The PDK used here is IHP SG13G2 with a modified .lib file: the timing, capacitance and power values were changed, while the .lef, .gds and wire RC files are unchanged. All results below are for the modified .lib, and differ from what the original PDK gives.

===== config.mk =====
export PLATFORM = ihp-sg13g2
export DESIGN_NAME = aes128_round_key_store
export DESIGN_NICKNAME = d
export VERILOG_FILES = /design/src/rtl/aes128_type_pkg.sv /design/src/rtl/aes128_rks_regfile.sv /design/src/rtl/aes128_round_key_store.sv
export SDC_FILE = /design/constraint.sdc
export NUM_CORES = 2
export LEC_CHECK = 0
export BUFFER_PORTS_ARGS = -buffer_cell sg13g2_buf_1
export CORE_MARGIN = 25
export CORE_UTILIZATION = 54
export CTS_CLUSTER_SIZE = 5
export DETAILED_ROUTE_END_ITERATION = 8
export LIB_FILES = /design/modified/sg13g2_stdcell_typ_1p20V_25C.lib
export PLACE_DENSITY = 0.78
export SYNTH_ARGS = -nofsm -noshare
export SYNTH_HDL_FRONTEND = slang
export SYNTH_HIERARCHICAL = 1
export SYNTH_SLANG_ARGS = --single-unit

===== constraint.sdc =====
create_clock -name clk_i -period 16.5 [get_ports clk_i]
set_clock_uncertainty 0.1 [all_clocks]
set_input_delay 0.825 -clock clk_i [delete_from_list [all_inputs] [get_ports clk_i]]
set_output_delay 0.825 -clock clk_i [all_outputs]
set_load 0.005 [all_outputs]

===== src/rtl/aes128_type_pkg.sv =====
// Shared AES-128 types for the round-key store: FSM state encoding, key and index types.
// The SCRUB state is only entered when AES128_RKS_SCRUB_EN is defined.
package aes128_type_pkg;

    localparam int unsigned AES128_NUM_RKEYS = 11;

    typedef logic [3:0]   rkey_idx_t;
    typedef logic [127:0] rkey_t;

    typedef enum logic [2:0] {
        StIdle,
        StStart,
        StWaitHi,
        StStore,
        StReq,
        StWaitLo,
        StReady,
        StScrub
    } rks_state_t;

endpackage


===== src/rtl/aes128_rks_regfile.sv =====
// Round-key register file: one synchronous write port, one registered read port that
// holds its last value when no read is issued.
import aes128_type_pkg::*;

module aes128_rks_regfile #(
    parameter int unsigned Depth = AES128_NUM_RKEYS,
    parameter int unsigned Width = 128
) (
    input  logic             clk_i,
    input  logic             rst_i,
    input  logic             we_i,
    input  rkey_idx_t        waddr_i,
    input  logic [Width-1:0] wdata_i,
    input  logic             re_i,
    input  rkey_idx_t        raddr_i,
    output logic [Width-1:0] rdata_o
);

    logic [Width-1:0] mem_q [Depth];
    logic [Width-1:0] rdata_q;

    always_ff @(posedge clk_i or posedge rst_i) begin
        if (rst_i) begin
            for (int unsigned i = 0; i < Depth; i++) begin
                mem_q[i] <= '0;
            end
            rdata_q <= '0;
        end else begin
            if (we_i) begin
                mem_q[waddr_i] <= wdata_i;
            end
            if (re_i) begin
                rdata_q <= mem_q[raddr_i];
            end
        end
    end

    assign rdata_o = rdata_q;

endmodule


===== src/rtl/aes128_round_key_store.sv =====
// Captures the 11 AES-128 round keys from the expansion stage and serves them by index.
// Optional zeroise (clear_i, SCRUB state) is built when AES128_RKS_SCRUB_EN is defined.
import aes128_type_pkg::*;

module aes128_round_key_store #(
    parameter int unsigned NUM_ROUNDS = 10,
    parameter int unsigned KEY_W      = 128
) (
    input  logic             clk_i,
    input  logic             rst_i,
    input  logic [KEY_W-1:0] key_i,
    input  logic             load_i,
    output logic             ready_o,
    output logic             busy_o,
    input  logic             rd_en_i,
    input  logic [3:0]       rd_round_i,
    output logic [KEY_W-1:0] rd_key_o,
    output logic             rd_valid_o,
    output logic [KEY_W-1:0] exp_key_o,
    output logic             exp_start_o,
    output logic             exp_key_req_o,
    input  logic [KEY_W-1:0] exp_key_i,
    input  logic             exp_valid_i
`ifdef AES128_RKS_SCRUB_EN
    ,
    input  logic             clear_i
`endif
);

    localparam rkey_idx_t LastIdx = 4'(NUM_ROUNDS);

    rks_state_t       state_q;
    rkey_idx_t        rnd_cnt_q;
    logic [KEY_W-1:0] exp_key_q;
    logic             start_q;
    logic             req_q;
    logic             ready_q;
    logic             busy_q;
    logic             rd_valid_q;

    logic             clear_req;
    logic             rd_accept;
    logic             wr_en;
    logic [KEY_W-1:0] wr_data;

`ifdef AES128_RKS_SCRUB_EN
    assign clear_req = clear_i;
`else
    assign clear_req = 1'b0;
`endif

    // A load arriving with a read in READY wins; the read is dropped.
    assign rd_accept = rd_en_i && ready_q && (rd_round_i <= LastIdx) && !load_i && !clear_req;

    always_ff @(posedge clk_i or posedge rst_i) begin
        if (rst_i) begin
            state_q   <= StIdle;
            rnd_cnt_q <= '0;
            exp_key_q <= '0;
            start_q   <= 1'b0;
            req_q     <= 1'b0;
            ready_q   <= 1'b0;
            busy_q    <= 1'b0;
        end else begin
            start_q <= 1'b0;
            req_q   <= 1'b0;
            if (clear_req) begin
                state_q   <= StScrub;
                rnd_cnt_q <= '0;
                exp_key_q <= '0;
                ready_q   <= 1'b0;
                busy_q    <= 1'b1;
            end else begin
                unique case (state_q)
                    StIdle, StReady: begin
                        if (load_i) begin
                            exp_key_q <= key_i;
                            rnd_cnt_q <= '0;
                            ready_q   <= 1'b0;
                            busy_q    <= 1'b1;
                            start_q   <= 1'b1;
                            state_q   <= StStart;
                        end
                    end
                    StStart: state_q <= StWaitHi;
                    StWaitHi: begin
                        if (exp_valid_i) begin
                            state_q <= StStore;
                        end
                    end
                    StStore: begin
                        if (rnd_cnt_q == LastIdx) begin
                            ready_q <= 1'b1;
                            busy_q  <= 1'b0;
                            state_q <= StReady;
                        end else begin
                            rnd_cnt_q <= rnd_cnt_q + 4'd1;
                            req_q     <= 1'b1;
                            state_q   <= StReq;
                        end
                    end
                    StReq: state_q <= StWaitLo;
                    // Expansion valid lingers one cycle after a request; skip that stale key.
                    StWaitLo: begin
                        if (!exp_valid_i) begin
                            state_q <= StWaitHi;
                        end
                    end
`ifdef AES128_RKS_SCRUB_EN
                    StScrub: begin
                        if (rnd_cnt_q == LastIdx) begin
                            rnd_cnt_q <= '0;
                            busy_q    <= 1'b0;
                            state_q   <= StIdle;
                        end else begin
                            rnd_cnt_q <= rnd_cnt_q + 4'd1;
                        end
                    end
`endif
                    default: begin
                        busy_q  <= 1'b0;
                        ready_q <= 1'b0;
                        state_q <= StIdle;
                    end
                endcase
            end
        end
    end

    always_ff @(posedge clk_i or posedge rst_i) begin
        if (rst_i) begin
            rd_valid_q <= 1'b0;
        end else begin
            rd_valid_q <= rd_accept;
        end
    end

    always_comb begin
        wr_en   = 1'b0;
        wr_data = exp_key_i;
        if (state_q == StStore) begin
            wr_en = 1'b1;
        end
`ifdef AES128_RKS_SCRUB_EN
        if (state_q == StScrub) begin
            wr_en   = 1'b1;
            wr_data = '0;
        end
`endif
    end

    aes128_rks_regfile #(
        .Depth(NUM_ROUNDS + 1),
        .Width(KEY_W)
    ) u_regfile (
        .clk_i  (clk_i),
        .rst_i  (rst_i),
        .we_i   (wr_en),
        .waddr_i(rnd_cnt_q),
        .wdata_i(wr_data),
        .re_i   (rd_accept),
        .raddr_i(rd_round_i),
        .rdata_o(rd_key_o)
    );

    assign ready_o       = ready_q;
    assign busy_o        = busy_q;
    assign rd_valid_o    = rd_valid_q;
    assign exp_key_o     = exp_key_q;
    assign exp_start_o   = start_q;
    assign exp_key_req_o = req_q;

endmodule


===== ihp-sg13g2_excerpts/config.mk =====
# Excerpt of ihp-sg13g2/config.mk
# The design's config.mk overrides what is set with ?=.
export DONT_USE_CELLS += \
sg13g2_lgcp_1 \
sg13g2_sighold \
sg13g2_slgcp_1 \
sg13g2_dfrbp_2
export IO_PLACER_V ?= Metal2
export IO_PLACER_H ?= Metal3
export CORE_MARGIN ?= 17.5
export PLACE_DENSITY ?= 0.65
export MIN_ROUTING_LAYER    ?= Metal2
export MAX_ROUTING_LAYER    ?= Metal5

===== ihp-sg13g2_excerpts/tech.lef =====
# Excerpt of ihp-sg13g2/lef/sg13g2_tech.lef
LAYER Metal1
  TYPE ROUTING ;
  DIRECTION HORIZONTAL ;
  PITCH 0.42 ;
  WIDTH 0.16 ;
END Metal1
LAYER Metal2
  TYPE ROUTING ;
  DIRECTION VERTICAL ;
  PITCH 0.48 ;
  WIDTH 0.20 ;
END Metal2
LAYER Metal3
  TYPE ROUTING ;
  DIRECTION HORIZONTAL ;
  PITCH 0.42 ;
  WIDTH 0.20 ;
END Metal3
LAYER Metal4
  TYPE ROUTING ;
  DIRECTION VERTICAL ;
  PITCH 0.48 ;
  WIDTH 0.20 ;
END Metal4
LAYER Metal5
  TYPE ROUTING ;
  DIRECTION HORIZONTAL ;
  PITCH 0.42 ;
  WIDTH 0.20 ;
END Metal5
# Excerpt of ihp-sg13g2/lef/sg13g2_stdcell.lef
SITE CoreSite
  CLASS CORE ;
  SIZE 0.48 BY 3.78 ;
END CoreSite

===== ihp-sg13g2_excerpts/setRC.tcl =====
# Excerpt of ihp-sg13g2/setRC.tcl
# kohm/um and pF/um, for estimates until the routed wires are extracted.
set_layer_rc -layer Metal2 -resistance 2.53519E-03 -capacitance 1.69121E-04
set_layer_rc -layer Metal3 -resistance 1.54329E-03 -capacitance 1.82832E-04
set_layer_rc -layer Metal4 -resistance 6.31424E-04 -capacitance 1.66454E-04
set_layer_rc -layer Metal5 -resistance 6.84051E-04 -capacitance 8.57431E-05
set_wire_rc -signal -resistance 2.07259E-03 -capacitance 1.73072E-04
set_wire_rc -clock -resistance 2.48603E-03 -capacitance 1.44812E-04

===== ihp-sg13g2_excerpts/modified/cells.lib =====
/* modified .lib (not the original values) */
/* An excerpt, not the whole library; the values are the modified ones that the flow read. It holds,
   for a selection of cell families, the type with the most instances after synthesis. It also
   covers part of the worst setup path after synthesis. Some of that path's arcs have their delay
   table, with only the index points near the path's slews and loads. Where several tables fit an
   arc's edges, the slowest sets its delay; tables that set no delay on this path are left out. The
   other tables are samples, cut to their first index points. Everything else is left out. */
/* /design/modified/sg13g2_stdcell_typ_1p20V_25C.lib (modified) */
library (sg13g2_stdcell_typ_1p20V_25C) {
  delay_model : table_lookup;
  capacitive_load_unit (1,pf);
  leakage_power_unit : "1pW";
  time_unit : "1ns";
  voltage_unit : "1V";
  nom_voltage : 1.2;
  power_lut_template (POWER_7x7ds1) {
    variable_1 : input_transition_time;
    variable_2 : total_output_net_capacitance;
  }
  lu_table_template (TIMING_DELAY_7x7ds1) {
    variable_1 : input_net_transition;
    variable_2 : total_output_net_capacitance;
  }
  power_lut_template (passive_POWER_7x1ds1) {
    variable_1 : input_transition_time;
  }
  cell (sg13g2_a21o_1) {
    area : 12.7008;
    pin (X) {
      direction : "output";
      function : "((A1*A2)+B1)";
      timing () {
        related_pin : "A2";
        timing_sense : positive_unate;
        timing_type : combinational;
        when : "!B1";
        cell_fall (TIMING_DELAY_7x7ds1) {
          index_1 ("0.0186, 0.0966");
          index_2 ("0.001, 0.0234, 0.039");
          values ( \
            "0.0784313, 0.128726, 0.156946", \
            "0.102807, 0.153615, 0.181787" \
          );
        }
      }
      timing () {
        related_pin : "B1";
        timing_sense : positive_unate;
        timing_type : combinational;
        when : "(A1 * !A2)";
        cell_rise (TIMING_DELAY_7x7ds1) {
          index_1 ("0.0186, 0.0966");
          index_2 ("0.001, 0.0234");
          values ( \
            "0.0412572, 0.092962", \
            "0.0678199, 0.120742" \
          );
        }
      }
    }
    pin (A1) {
      direction : "input";
      capacitance : 0.00184795;
      rise_capacitance : 0.00184279;
      fall_capacitance : 0.00185313;
    }
    pin (A2) {
      direction : "input";
      capacitance : 0.00190899;
      rise_capacitance : 0.00193895;
      fall_capacitance : 0.00187903;
    }
    pin (B1) {
      direction : "input";
      capacitance : 0.00178951;
      rise_capacitance : 0.00183325;
      fall_capacitance : 0.00174577;
    }
  }
  cell (sg13g2_a21oi_1) {
    area : 9.072;
    cell_leakage_power : 112.187;
    pin (Y) {
      direction : "output";
      function : "!((A1*A2)+B1)";
    }
    pin (A1) {
      direction : "input";
      capacitance : 0.00204947;
      rise_capacitance : 0.00203043;
      fall_capacitance : 0.00206851;
    }
    pin (A2) {
      direction : "input";
      capacitance : 0.00207365;
      rise_capacitance : 0.00210516;
      fall_capacitance : 0.00204215;
    }
    pin (B1) {
      direction : "input";
      capacitance : 0.00195724;
      rise_capacitance : 0.00200518;
      fall_capacitance : 0.0019093;
    }
  }
  cell (sg13g2_and2_1) {
    area : 9.072;
    cell_leakage_power : 155.499;
    pin (X) {
      direction : "output";
      function : "(A*B)";
      timing () {
        related_pin : "A";
        timing_sense : positive_unate;
        timing_type : combinational;
        cell_rise (TIMING_DELAY_7x7ds1) {
          index_1 ("0.0186, 0.0966");
          index_2 ("0.001, 0.0234");
          values ( \
            "0.051712, 0.105364", \
            "0.07682, 0.131231" \
          );
        }
      }
    }
    pin (A) {
      direction : "input";
      capacitance : 0.0019832;
      rise_capacitance : 0.00198461;
      fall_capacitance : 0.00198178;
    }
    pin (B) {
      direction : "input";
      capacitance : 0.00197817;
      rise_capacitance : 0.00201981;
      fall_capacitance : 0.00193654;
    }
  }
  cell (sg13g2_buf_2) {
    area : 9.072;
    cell_leakage_power : 217.854;
    pin (X) {
      direction : "output";
      function : "A";
      timing () {
        related_pin : "A";
        timing_sense : positive_unate;
        timing_type : combinational;
        cell_rise (TIMING_DELAY_7x7ds1) {
          index_1 ("0.0186, 0.0966, 0.174");
          index_2 ("0.001, 0.0468");
          values ( \
            "0.0667213, 0.15018", \
            "0.111275, 0.19602", \
            "0.140102, 0.226611" \
          );
        }
        cell_fall (TIMING_DELAY_7x7ds1) {
          index_1 ("0.0186, 0.0966");
          index_2 ("0.001, 0.0468");
          values ( \
            "0.0726468, 0.145856", \
            "0.115821, 0.190577" \
          );
        }
      }
    }
    pin (A) {
      direction : "input";
      capacitance : 0.00267165;
      rise_capacitance : 0.00271626;
      fall_capacitance : 0.00262703;
    }
  }
  cell (sg13g2_buf_4) {
    area : 14.5152;
    pin (X) {
      direction : "output";
      function : "A";
      timing () {
        related_pin : "A";
        timing_sense : positive_unate;
        timing_type : combinational;
        cell_fall (TIMING_DELAY_7x7ds1) {
          index_1 ("0.0186, 0.0966, 0.174");
          index_2 ("0.001, 0.0936, 0.156");
          values ( \
            "0.0743091, 0.150709, 0.19285", \
            "0.118816, 0.196415, 0.238744", \
            "0.148185, 0.228267, 0.270557" \
          );
        }
      }
    }
    pin (A) {
      direction : "input";
      capacitance : 0.00377619;
      rise_capacitance : 0.00393638;
      fall_capacitance : 0.00361601;
    }
  }
  cell (sg13g2_dfrbpq_1) {
    area : 48.9888;
    cell_leakage_power : 633.04;
    pin (Q) {
      direction : "output";
      function : "IQ";
      timing () {
        related_pin : "CLK";
        timing_sense : non_unate;
        timing_type : rising_edge;
        cell_rise (TIMING_DELAY_7x7ds1) {
          index_1 ("0.0186, 0.0966, 0.174");
          index_2 ("0.001, 0.0234");
          values ( \
            "0.114108, 0.161736", \
            "0.141535, 0.189582", \
            "0.160273, 0.208232" \
          );
        }
      }
    }
    pin (CLK) {
      direction : "input";
      capacitance : 0.00240962;
      rise_capacitance : 0.00258333;
      fall_capacitance : 0.00220696;
      internal_power () {
        rise_power (passive_POWER_7x1ds1) {
          index_1 ("0.0186, 0.0966, 0.174");
          values ( \
            "0.0183377, 0.0176964, 0.0177403" \
          );
        }
      }
    }
    pin (D) {
      direction : "input";
      capacitance : 0.00123507;
      rise_capacitance : 0.00122629;
      fall_capacitance : 0.00124386;
    }
    pin (RESET_B) {
      direction : "input";
      capacitance : 0.00442539;
      rise_capacitance : 0.00443403;
      fall_capacitance : 0.00441819;
    }
    ff (IQ,IQN) {
      clear : "RESET_B'";
      clocked_on : "CLK";
      next_state : "D";
    }
  }
  cell (sg13g2_inv_1) {
    area : 5.4432;
    cell_leakage_power : 56.7029;
    pin (Y) {
      direction : "output";
      function : "!(A)";
      timing () {
        related_pin : "A";
        timing_sense : negative_unate;
        timing_type : combinational;
        cell_rise (TIMING_DELAY_7x7ds1) {
          index_1 ("0.0186, 0.0966");
          index_2 ("0.001, 0.0234, 0.039");
          values ( \
            "0.0143953, 0.0594278, 0.0896959", \
            "0.0278834, 0.0891653, 0.120639" \
          );
        }
      }
    }
    pin (A) {
      direction : "input";
      capacitance : 0.00240866;
      rise_capacitance : 0.00245213;
      fall_capacitance : 0.0023652;
    }
  }
  cell (sg13g2_mux2_1) {
    area : 18.144;
    cell_leakage_power : 367.045;
    pin (X) {
      direction : "output";
      function : "(!S*A0)+(S*A1)";
      timing () {
        related_pin : "A0";
        timing_sense : positive_unate;
        timing_type : combinational;
        cell_rise (TIMING_DELAY_7x7ds1) {
          index_1 ("0.0186, 0.0966, 0.174");
          index_2 ("0.001, 0.0234");
          values ( \
            "0.0590995, 0.111927", \
            "0.0856657, 0.138743", \
            "0.103744, 0.157489" \
          );
        }
      }
      internal_power () {
        related_pin : "S";
        rise_power (POWER_7x7ds1) {
          index_1 ("0.0186, 0.0966, 0.174");
          index_2 ("0.001, 0.0234");
          values ( \
            "0.0104383, 0.010876", \
            "0.0103332, 0.0107487", \
            "0.0102974, 0.0106314" \
          );
        }
      }
    }
    pin (A0) {
      direction : "input";
      capacitance : 0.00208541;
      rise_capacitance : 0.00211726;
      fall_capacitance : 0.00205356;
    }
    pin (A1) {
      direction : "input";
      capacitance : 0.00216346;
      rise_capacitance : 0.00219518;
      fall_capacitance : 0.00213174;
    }
    pin (S) {
      direction : "input";
      capacitance : 0.00378773;
      rise_capacitance : 0.00382244;
      fall_capacitance : 0.00375302;
    }
  }
  cell (sg13g2_nand2b_1) {
    area : 9.072;
    cell_leakage_power : 129.904;
    pin (Y) {
      direction : "output";
      function : "!(!A_N*B)";
    }
    pin (A_N) {
      direction : "input";
      capacitance : 0.00208523;
      rise_capacitance : 0.00211305;
      fall_capacitance : 0.0020574;
    }
    pin (B) {
      direction : "input";
      capacitance : 0.00281359;
      rise_capacitance : 0.00292365;
      fall_capacitance : 0.00270355;
    }
  }
  cell (sg13g2_nand3b_1) {
    area : 12.7008;
    pin (Y) {
      direction : "output";
      function : "!(!A_N*B*C)";
      timing () {
        related_pin : "B";
        timing_sense : negative_unate;
        timing_type : combinational;
        cell_fall (TIMING_DELAY_7x7ds1) {
          index_1 ("0.0186, 0.0966, 0.174");
          index_2 ("0.001, 0.0234, 0.039");
          values ( \
            "0.0387997, 0.13277, 0.197164", \
            "0.0559093, 0.155898, 0.220612", \
            "0.067631, 0.177358, 0.243264" \
          );
        }
      }
    }
    pin (A_N) {
      direction : "input";
      capacitance : 0.00206698;
      rise_capacitance : 0.00209484;
      fall_capacitance : 0.00203911;
    }
    pin (B) {
      direction : "input";
      capacitance : 0.00276497;
      rise_capacitance : 0.00286327;
      fall_capacitance : 0.00266666;
    }
    pin (C) {
      direction : "input";
      capacitance : 0.00278055;
      rise_capacitance : 0.00289337;
      fall_capacitance : 0.00266773;
    }
  }
  cell (sg13g2_nor2_1) {
    area : 7.2576;
    cell_leakage_power : 99.5082;
    pin (Y) {
      direction : "output";
      function : "!(A+B)";
      timing () {
        related_pin : "A";
        timing_sense : negative_unate;
        timing_type : combinational;
        cell_rise (TIMING_DELAY_7x7ds1) {
          index_1 ("0.0186, 0.0966");
          index_2 ("0.001, 0.0234");
          values ( \
            "0.050757, 0.20923", \
            "0.0793888, 0.246888" \
          );
        }
      }
    }
    pin (A) {
      direction : "input";
      capacitance : 0.00255417;
      rise_capacitance : 0.00253023;
      fall_capacitance : 0.00257811;
    }
    pin (B) {
      direction : "input";
      capacitance : 0.00245201;
      rise_capacitance : 0.00251393;
      fall_capacitance : 0.00239009;
    }
  }
  cell (sg13g2_o21ai_1) {
    area : 9.072;
    cell_leakage_power : 127.906;
    pin (Y) {
      direction : "output";
      function : "!((A1+A2)*B1)";
      timing () {
        related_pin : "A1";
        timing_sense : negative_unate;
        timing_type : combinational;
        cell_rise (TIMING_DELAY_7x7ds1) {
          index_1 ("0.0186, 0.0966");
          index_2 ("0.001, 0.0234");
          values ( \
            "0.0454522, 0.152066", \
            "0.0648368, 0.174102" \
          );
        }
      }
      internal_power () {
        related_pin : "B1";
        rise_power (POWER_7x7ds1) {
          index_1 ("0.0186, 0.0966, 0.174");
          index_2 ("0.001, 0.0234, 0.039");
          values ( \
            "0.00150174, 0.00195714, 0.00195038", \
            "0.00136574, 0.00174785, 0.0017824", \
            "0.00149723, 0.00161957, 0.00174049" \
          );
        }
      }
    }
    pin (A1) {
      direction : "input";
      capacitance : 0.0032704;
      rise_capacitance : 0.00336025;
      fall_capacitance : 0.00318055;
    }
    pin (A2) {
      direction : "input";
      capacitance : 0.00324038;
      rise_capacitance : 0.00342171;
      fall_capacitance : 0.00305905;
    }
    pin (B1) {
      direction : "input";
      capacitance : 0.00311334;
      rise_capacitance : 0.00320063;
      fall_capacitance : 0.00302605;
    }
  }
  cell (sg13g2_xor2_1) {
    area : 14.5152;
    cell_leakage_power : 136.765;
    pin (X) {
      direction : "output";
      function : "(A^B)";
      timing () {
        related_pin : "A";
        timing_sense : non_unate;
        timing_type : combinational;
        cell_rise (TIMING_DELAY_7x7ds1) {
          index_1 ("0.0186, 0.0966");
          index_2 ("0.001, 0.0234");
          values ( \
            "0.0475682, 0.15444", \
            "0.0707451, 0.181251" \
          );
        }
      }
    }
    pin (A) {
      direction : "input";
      capacitance : 0.00476857;
      rise_capacitance : 0.00482533;
      fall_capacitance : 0.00471181;
    }
    pin (B) {
      direction : "input";
      capacitance : 0.00426256;
      rise_capacitance : 0.00432992;
      fall_capacitance : 0.00419519;
    }
  }
}

The following results are with the modified .lib, not the original.
# Yosys cells after proc, flatten, opt, wreduce, memory -nomap -nowiden
# Cells that the tools add are included.
# W data, S select, Z words.
# op_classes
addsub	1
order_cmp	4
eq_ne	12
muxes	25
n_bitwise	3
n_reduce_logical	13
# op_table
operator	count
$bwmux W1408	1
$bmux W128 S4	1
$demux W128 S4	1
$mux W128	3
$pmux W3 S6	1
$ge A5 B5 Y1 const B	2
$ne A2 B2 Y1 const B	5
$not A4 Y5	2
$eq A3 B3 Y1 const B	3
$mux W1	9
$mux W3	3
$reduce_and A3 Y1	3
$mux W4	2
$pmux W4 S2	1
$eq A3 B2 Y1 const B	2
$pmux W1 S3	2
$lt A5 B1 Y1 const B	1
$add A4 B1 Y4 const B	1
$eq A4 B4 Y1 const B	1
$le A4 B4 Y1 const B	1
$logic_and A1 B1 Y1	4
$reduce_or A4 Y1	1
$eq A3 B1 Y1 const B	1
$logic_not A3 Y1	1
other kinds (6)	6
# totals
regBits	1676
input_bits	265
output_inout_bits	261
elab_cells	78

# Depth between registers and ports, before layout
# logic_depth
word_depth	6
mapped_depth	11

# Cells and area by module
# Netlist, hierarchy kept.
# by_module_without_submodules
module	n_inst	cells_each	area_each_um2	seq_area_each_um2
aes128_rks_regfile	1	5444	130472.3	75246.8
aes128_round_key_store	1	342	10182.4	6858.4

# Worst setup path before layout
# OpenSTA, ideal clock, no wires.
# synth_timing
path_kind	input port to flip-flop
start	in rd_round_i[0]
end	reg u_regfile.rdata_q[19], in the netlist u_regfile/rdata_o[19]
arrival_time_ns	1.582
required_time_ns	16.316
setup_slack_ns	14.735
path_stages	9
path_buffers	4
cell_sequence	a21o_1 > a21oi_1 > buf_2 > nand3b_1 > buf_4 > buf_4 > buf_2 > o21ai_1 > a21o_1
# synth_lines
element	line_no	source
from (decl)	aes128_round_key_store.sv:16	input logic [3:0] rd_round_i,
$le A4 B4 Y1	aes128_round_key_store.sv:53	assign rd_accept = rd_en_i && ready_q && (rd_round_i <= LastIdx) && !load_i && !clear_req;
$logic_and A1 B1 Y1 (2 in a row)	aes128_round_key_store.sv:53	
net rd_accept	aes128_round_key_store.sv:42	logic rd_accept;
to (signal assigned)	aes128_rks_regfile.sv:33	rdata_q <= mem_q[raddr_i];
to (decl)	aes128_rks_regfile.sv:20	logic [Width-1:0] rdata_q;
# The timed path passes the listed nets, and every way through them passes these cells. The select of a mux whose other input is x is not followed.
# A chain may end at the register's enable or synchronous reset.

# Cells and area after synthesis, for the excerpt's cell types
# synth_cells_by_type
cell	count	area_um2
mux2_1	1794	32550.3
dfrbpq_1	1676	82105.2
o21ai_1	520	4717.4
nand2b_1	516	4681.2
buf_2	161	1460.6
a21oi_1	136	1233.8
nor2_1	134	972.5
a21o_1	131	1663.8
buf_4	66	958.0
inv_1	8	43.5
nand3b_1	5	63.5
xor2_1	2	29.0
and2_1	2	18.1
other types (15)	635	10157.6
all cells	5786	140654.7

# Slew, load and delay along the worst setup path after synthesis
# OpenSTA, ideal clock, no wires.
# synth_path_start
path_kind	input port to flip-flop
port_arrival_ns	0.8250
# synth_arcs
cell	arc	edges	in_slew_ns	load_cap_pF	cell_delay_ns	t_out_ns
a21o_1	A2 -> X	fall -> fall	0.0000	0.0020	0.0750	0.9000
a21oi_1	A2 -> Y	fall -> rise	0.0192	0.0039	0.0565	0.9565
buf_2	A -> X	rise -> rise	0.0478	0.0236	0.1248	1.0812
nand3b_1	B -> Y	rise -> fall	0.0709	0.0036	0.0617	1.1429
buf_4	A -> X	fall -> fall	0.0432	0.0141	0.0992	1.2421
buf_4	A -> X	fall -> fall	0.0318	0.0184	0.0962	1.3383
buf_2	A -> X	fall -> fall	0.0351	0.0318	0.1312	1.4695
o21ai_1	A1 -> Y	fall -> rise	0.0721	0.0018	0.0628	1.5323
a21o_1	B1 -> X	rise -> rise	0.0405	0.0012	0.0492	1.5815
# synth_path_end
arrival_time_ns	1.5815
required_time_ns	16.3161
setup_slack_ns	14.7346

The following results are with the modified .lib, not the original.
==> metrics.md <==
| Metric | Value |
|---|---|
| GR Util Metal3 | `18.1%` |
| Gates resized, CTS repair | `0` |
| Yosys reg bits | `1676` |
| Row count | `134` |
| H-Tree Depth | `6` |
| Final Hold Vio Count | `0` |
| Switching share of power | `11.4%` |
| Initial antenna violation count | `6` |
| Metal2 Track Usage GR | `28.7%` |
| Fmax | `255 MHz` |
| ANT nets after route | `0` |
| Clock sink count | `1676` |
| Root buffer cell | `buf_16` |
| Layout cell share with drive strength beyond 1 | `6.70%` |
| Metal4 usage | `0.188%` |
| Longest Clk Path Bufs | `4` |
| Comb power frac | `8.1%` |
| # Max-Cap Violations | `0` |
| Die Wd | `560 µm` |
| Slowest CP cell | `buf_1` |
| First-pass GRT wire length | `427000 µm` |
| Max-fanout violation count | `1` |
| Syn_nets | `6051` |
| Fillers | `11000` |
| Clock slew at reported path FFs | `0.03 ns` |
| CP max stage delay | `0.32 ns` |
| Crit path top cell by count | `buf_1` |
| Worst EP required | `16.81 ns` |
| Die H | `560 µm` |
| Hold crit path type | `flop to flop` |
| RSZ-0062 raised after global routing | `false` |
| DRC Markers | `0` |
| Leak pwr | `8170 nW` |
| Vias per inst | `7.03` |
| Outcome | `complete, but fails checks` |
| Mapped Cells | `5786` |
| Die area | `0.314 mm²` |
| Switch Pwr | `2.49 mW` |
| Post-DR wirelength/cell | `39.9 µm` |
| DP Cell Count | `6737` |
| # hold bufs at CTS | `0` |
| Num CTS Buffers | `417` |
| Core Area | `0.258 mm²` |
| Post-route non-filler standard cell count | `7206` |
| Final nets | `7421` |
| Main flop type after synthesis | `dfrbpq_1` |
| Overflow after GRT | `0` |
| Post-DP HPWL | `209000 µm` |
| CTS tree | `done` |
| Synth unique cells | `28` |
| Internal power | `19.3 mW` |
| Synthesis-to-finish area growth | `16.5%` |
| Routed WL | `287000 µm` |
| Crit start category | `input pin` |
| Total Neg Setup Slack | `0 ns` |
| Global routing's busiest layer | `Metal2` |
| Vias in the first global route | `54000` |
| IO Count | `526` |
| # setup viols final | `0` |
| Critical Path Fanout Max | `8` |
| GPL Wtd Cong | `0.540` |
| Worst Path Class, Setup | `input pin to async pin` |
| WP data arrival | `4.23 ns` |
| DR vias | `50700` |
| GRT Util Overall | `11.5%` |
| Power Density | `133 mW/mm²` |
| Clk Latency, worst-skew pair | `0.54 ns` |
| Slew Limit Headroom | `52.0%` |
| Most common cell after layout, fill and taps aside | `mux2_1` |
| Clk pwr share | `35.7%` |
| Area taken by multi-input logic gates | `0.0496 mm²` |
| Synth Area per Inst | `24.3 µm²` |
| Critical path cell sequence | `buf_1 -> inv_1 -> buf_1 -> buf_1 -> buf_1 -> buf_1 -> buf_1 -> buf_1 -> buf_1 -> buf_1 -> buf_1 -> buf_1 -> buf_1 -> buf_1` |
| Initial core utilization | `54.5%` |
| Register area | `0.0821 mm²` |
| Max VDD drop | `0.00469 V` |
| Drt first pass iters | `5` |
| Crit share post-route | `23.8%` |
| Failing checks | `fanout limit` |
| Tmin final | `3.92 ns` |
| Worst-Margin Slew | `1.20 ns` |
| Tapcells | `0` |
| Seq pwr share | `56.1%` |
| Leading cell types in the layout, fill and taps excluded | `mux2_1 (1794), dfrbpq_1 (1676), buf_1 (1519), o21ai_1 (520), nand2b_1 (516)` |
| Post-Syn Area | `0.141 mm²` |
| Syn. warnings | `4` |
| Post-synthesis sequential area ratio | `58.4%` |
| Iteration-0 DRC Markers | `2943` |
| Post-CTS setup buffers | `0` |
| Largest net degree at the start of global routing | `17` |
| Max-slew violation count | `0` |
| Worst path buffer plus inverter count | `14` |
| IO buf count | `525` |
| CP endpoint kind | `async pin` |
| CP delay by family, top | `buffers and inverters` |
## cell type report
cell class                      count  area share (%)
Multi-Input combinational cell   3533            30.3
Timing Repair Buffer             1519            6.73
Sequential cell                  1676            50.1
Inverter                            9          0.0310
Clock buffer                      466            12.9
Antenna cell                        2         0.00664
Clock inverter                      1         0.00332
## logic make-up after synthesis
| group | after synthesis | share of synthesized area (%) |
|---|---|---|
| compound gates | 1045 | 7.74 |
| mux | 1794 | 23.1 |
| flops | 1676 | 58.4 |
| xor+xnor | 3 | 0.0310 |
| buf+inv | 577 | 6.38 |
| simple gates | 691 | 4.33 |
## path summary, 6_finish.rpt
| path | from | to | slack [ns] | cells after the start |
|---|---|---|---|---|
| hold / removal | u_regfile/mem_q[447] | u_regfile/mem_q[447] | 0.12 | 1 |
| setup reg to reg | state_q[2] | u_regfile/mem_q[13] | 12.62 | 10 |
| hold reg to reg | u_regfile/mem_q[447] | u_regfile/mem_q[447] | 0.12 | 1 |
| setup / recovery | rst_i | u_regfile/mem_q[671] | 12.58 | 14 |
| max in group clk_i | state_q[2] | u_regfile/mem_q[13] | 12.62 | 10 |
| min in group asynchronous | rst_i | exp_key_o[108] | 0.52 | 2 |
## per-layer routing
metal,vias to the layer above,wire length [µm],part of all wire [%]
Metal1,24800,-,-
Metal2,24800,155000,54
Metal3,1044,125000,44
Metal4,11,7470,2.6
Metal5,-,117,0.041
## synthesized netlist by cell type, drive strengths merged, types with 2 or more instances
cell	number	share of area, %
and2	2	0.013
nor2	139	0.73
xor2	2	0.021
inv	9	0.036
a21o	131	1.2
a221oi	129	1.3
mux2	1794	23
o21ai	520	3.4
nor2b	9	0.068
a22oi	129	0.99
dfrbpq	1676	58
nand2b	518	3.3
nor3	4	0.046
a21oi	136	0.88
nand3b	5	0.045
nand3	6	0.039
buf	568	6.3
nand2	8	0.044
## state kept, by name (all words and copies together), names as in the netlist
signal / count
u_regfile/mem_q: 1408
exp_key_o: 128
u_regfile/rdata_o: 128
rnd_cnt_q: 4
state_q: 3
busy_o: 1
exp_key_req_o: 1
exp_start_o: 1
rd_valid_o: 1
ready_o: 1
## metrics by stage
step	utilization (%)	power [mW]	hold WS, ns	setup slack [ns]	area (µm²)
floorplan	-	14.1	0.102	0.434	141000
global placement	55.3	14.0	0.120	12.18	143000
detailed placement	55.3	14.0	0.120	11.96	143000
CTS	63.5	21.8	0.126	12.58	164000
global route	63.5	22.2	0.129	12.33	164000
finish	63.5	21.8	0.124	12.58	164000
## power groups by stage
stage	Combinational [mW]	Sequential (mW)	Clock, mW
finish	1.77	12.2	7.80
floorplan	1.46	12.7	0
global route	1.91	12.3	7.97
CTS	1.77	12.2	7.79
global placement	1.70	12.3	0
detailed placement	1.74	12.3	0
## worst reg2reg max path: cells and delay by family, from the launching register on
| kind | cells | stage delay, ns |
|---|---|---|
| mux | 1 | 0.19 |
| flops | 1 | 0.16 |
| buf+inv | 6 | 2.13 |
| simple gates | 3 | 1.21 |
Note: power is estimated with default switching activity, not from simulation.
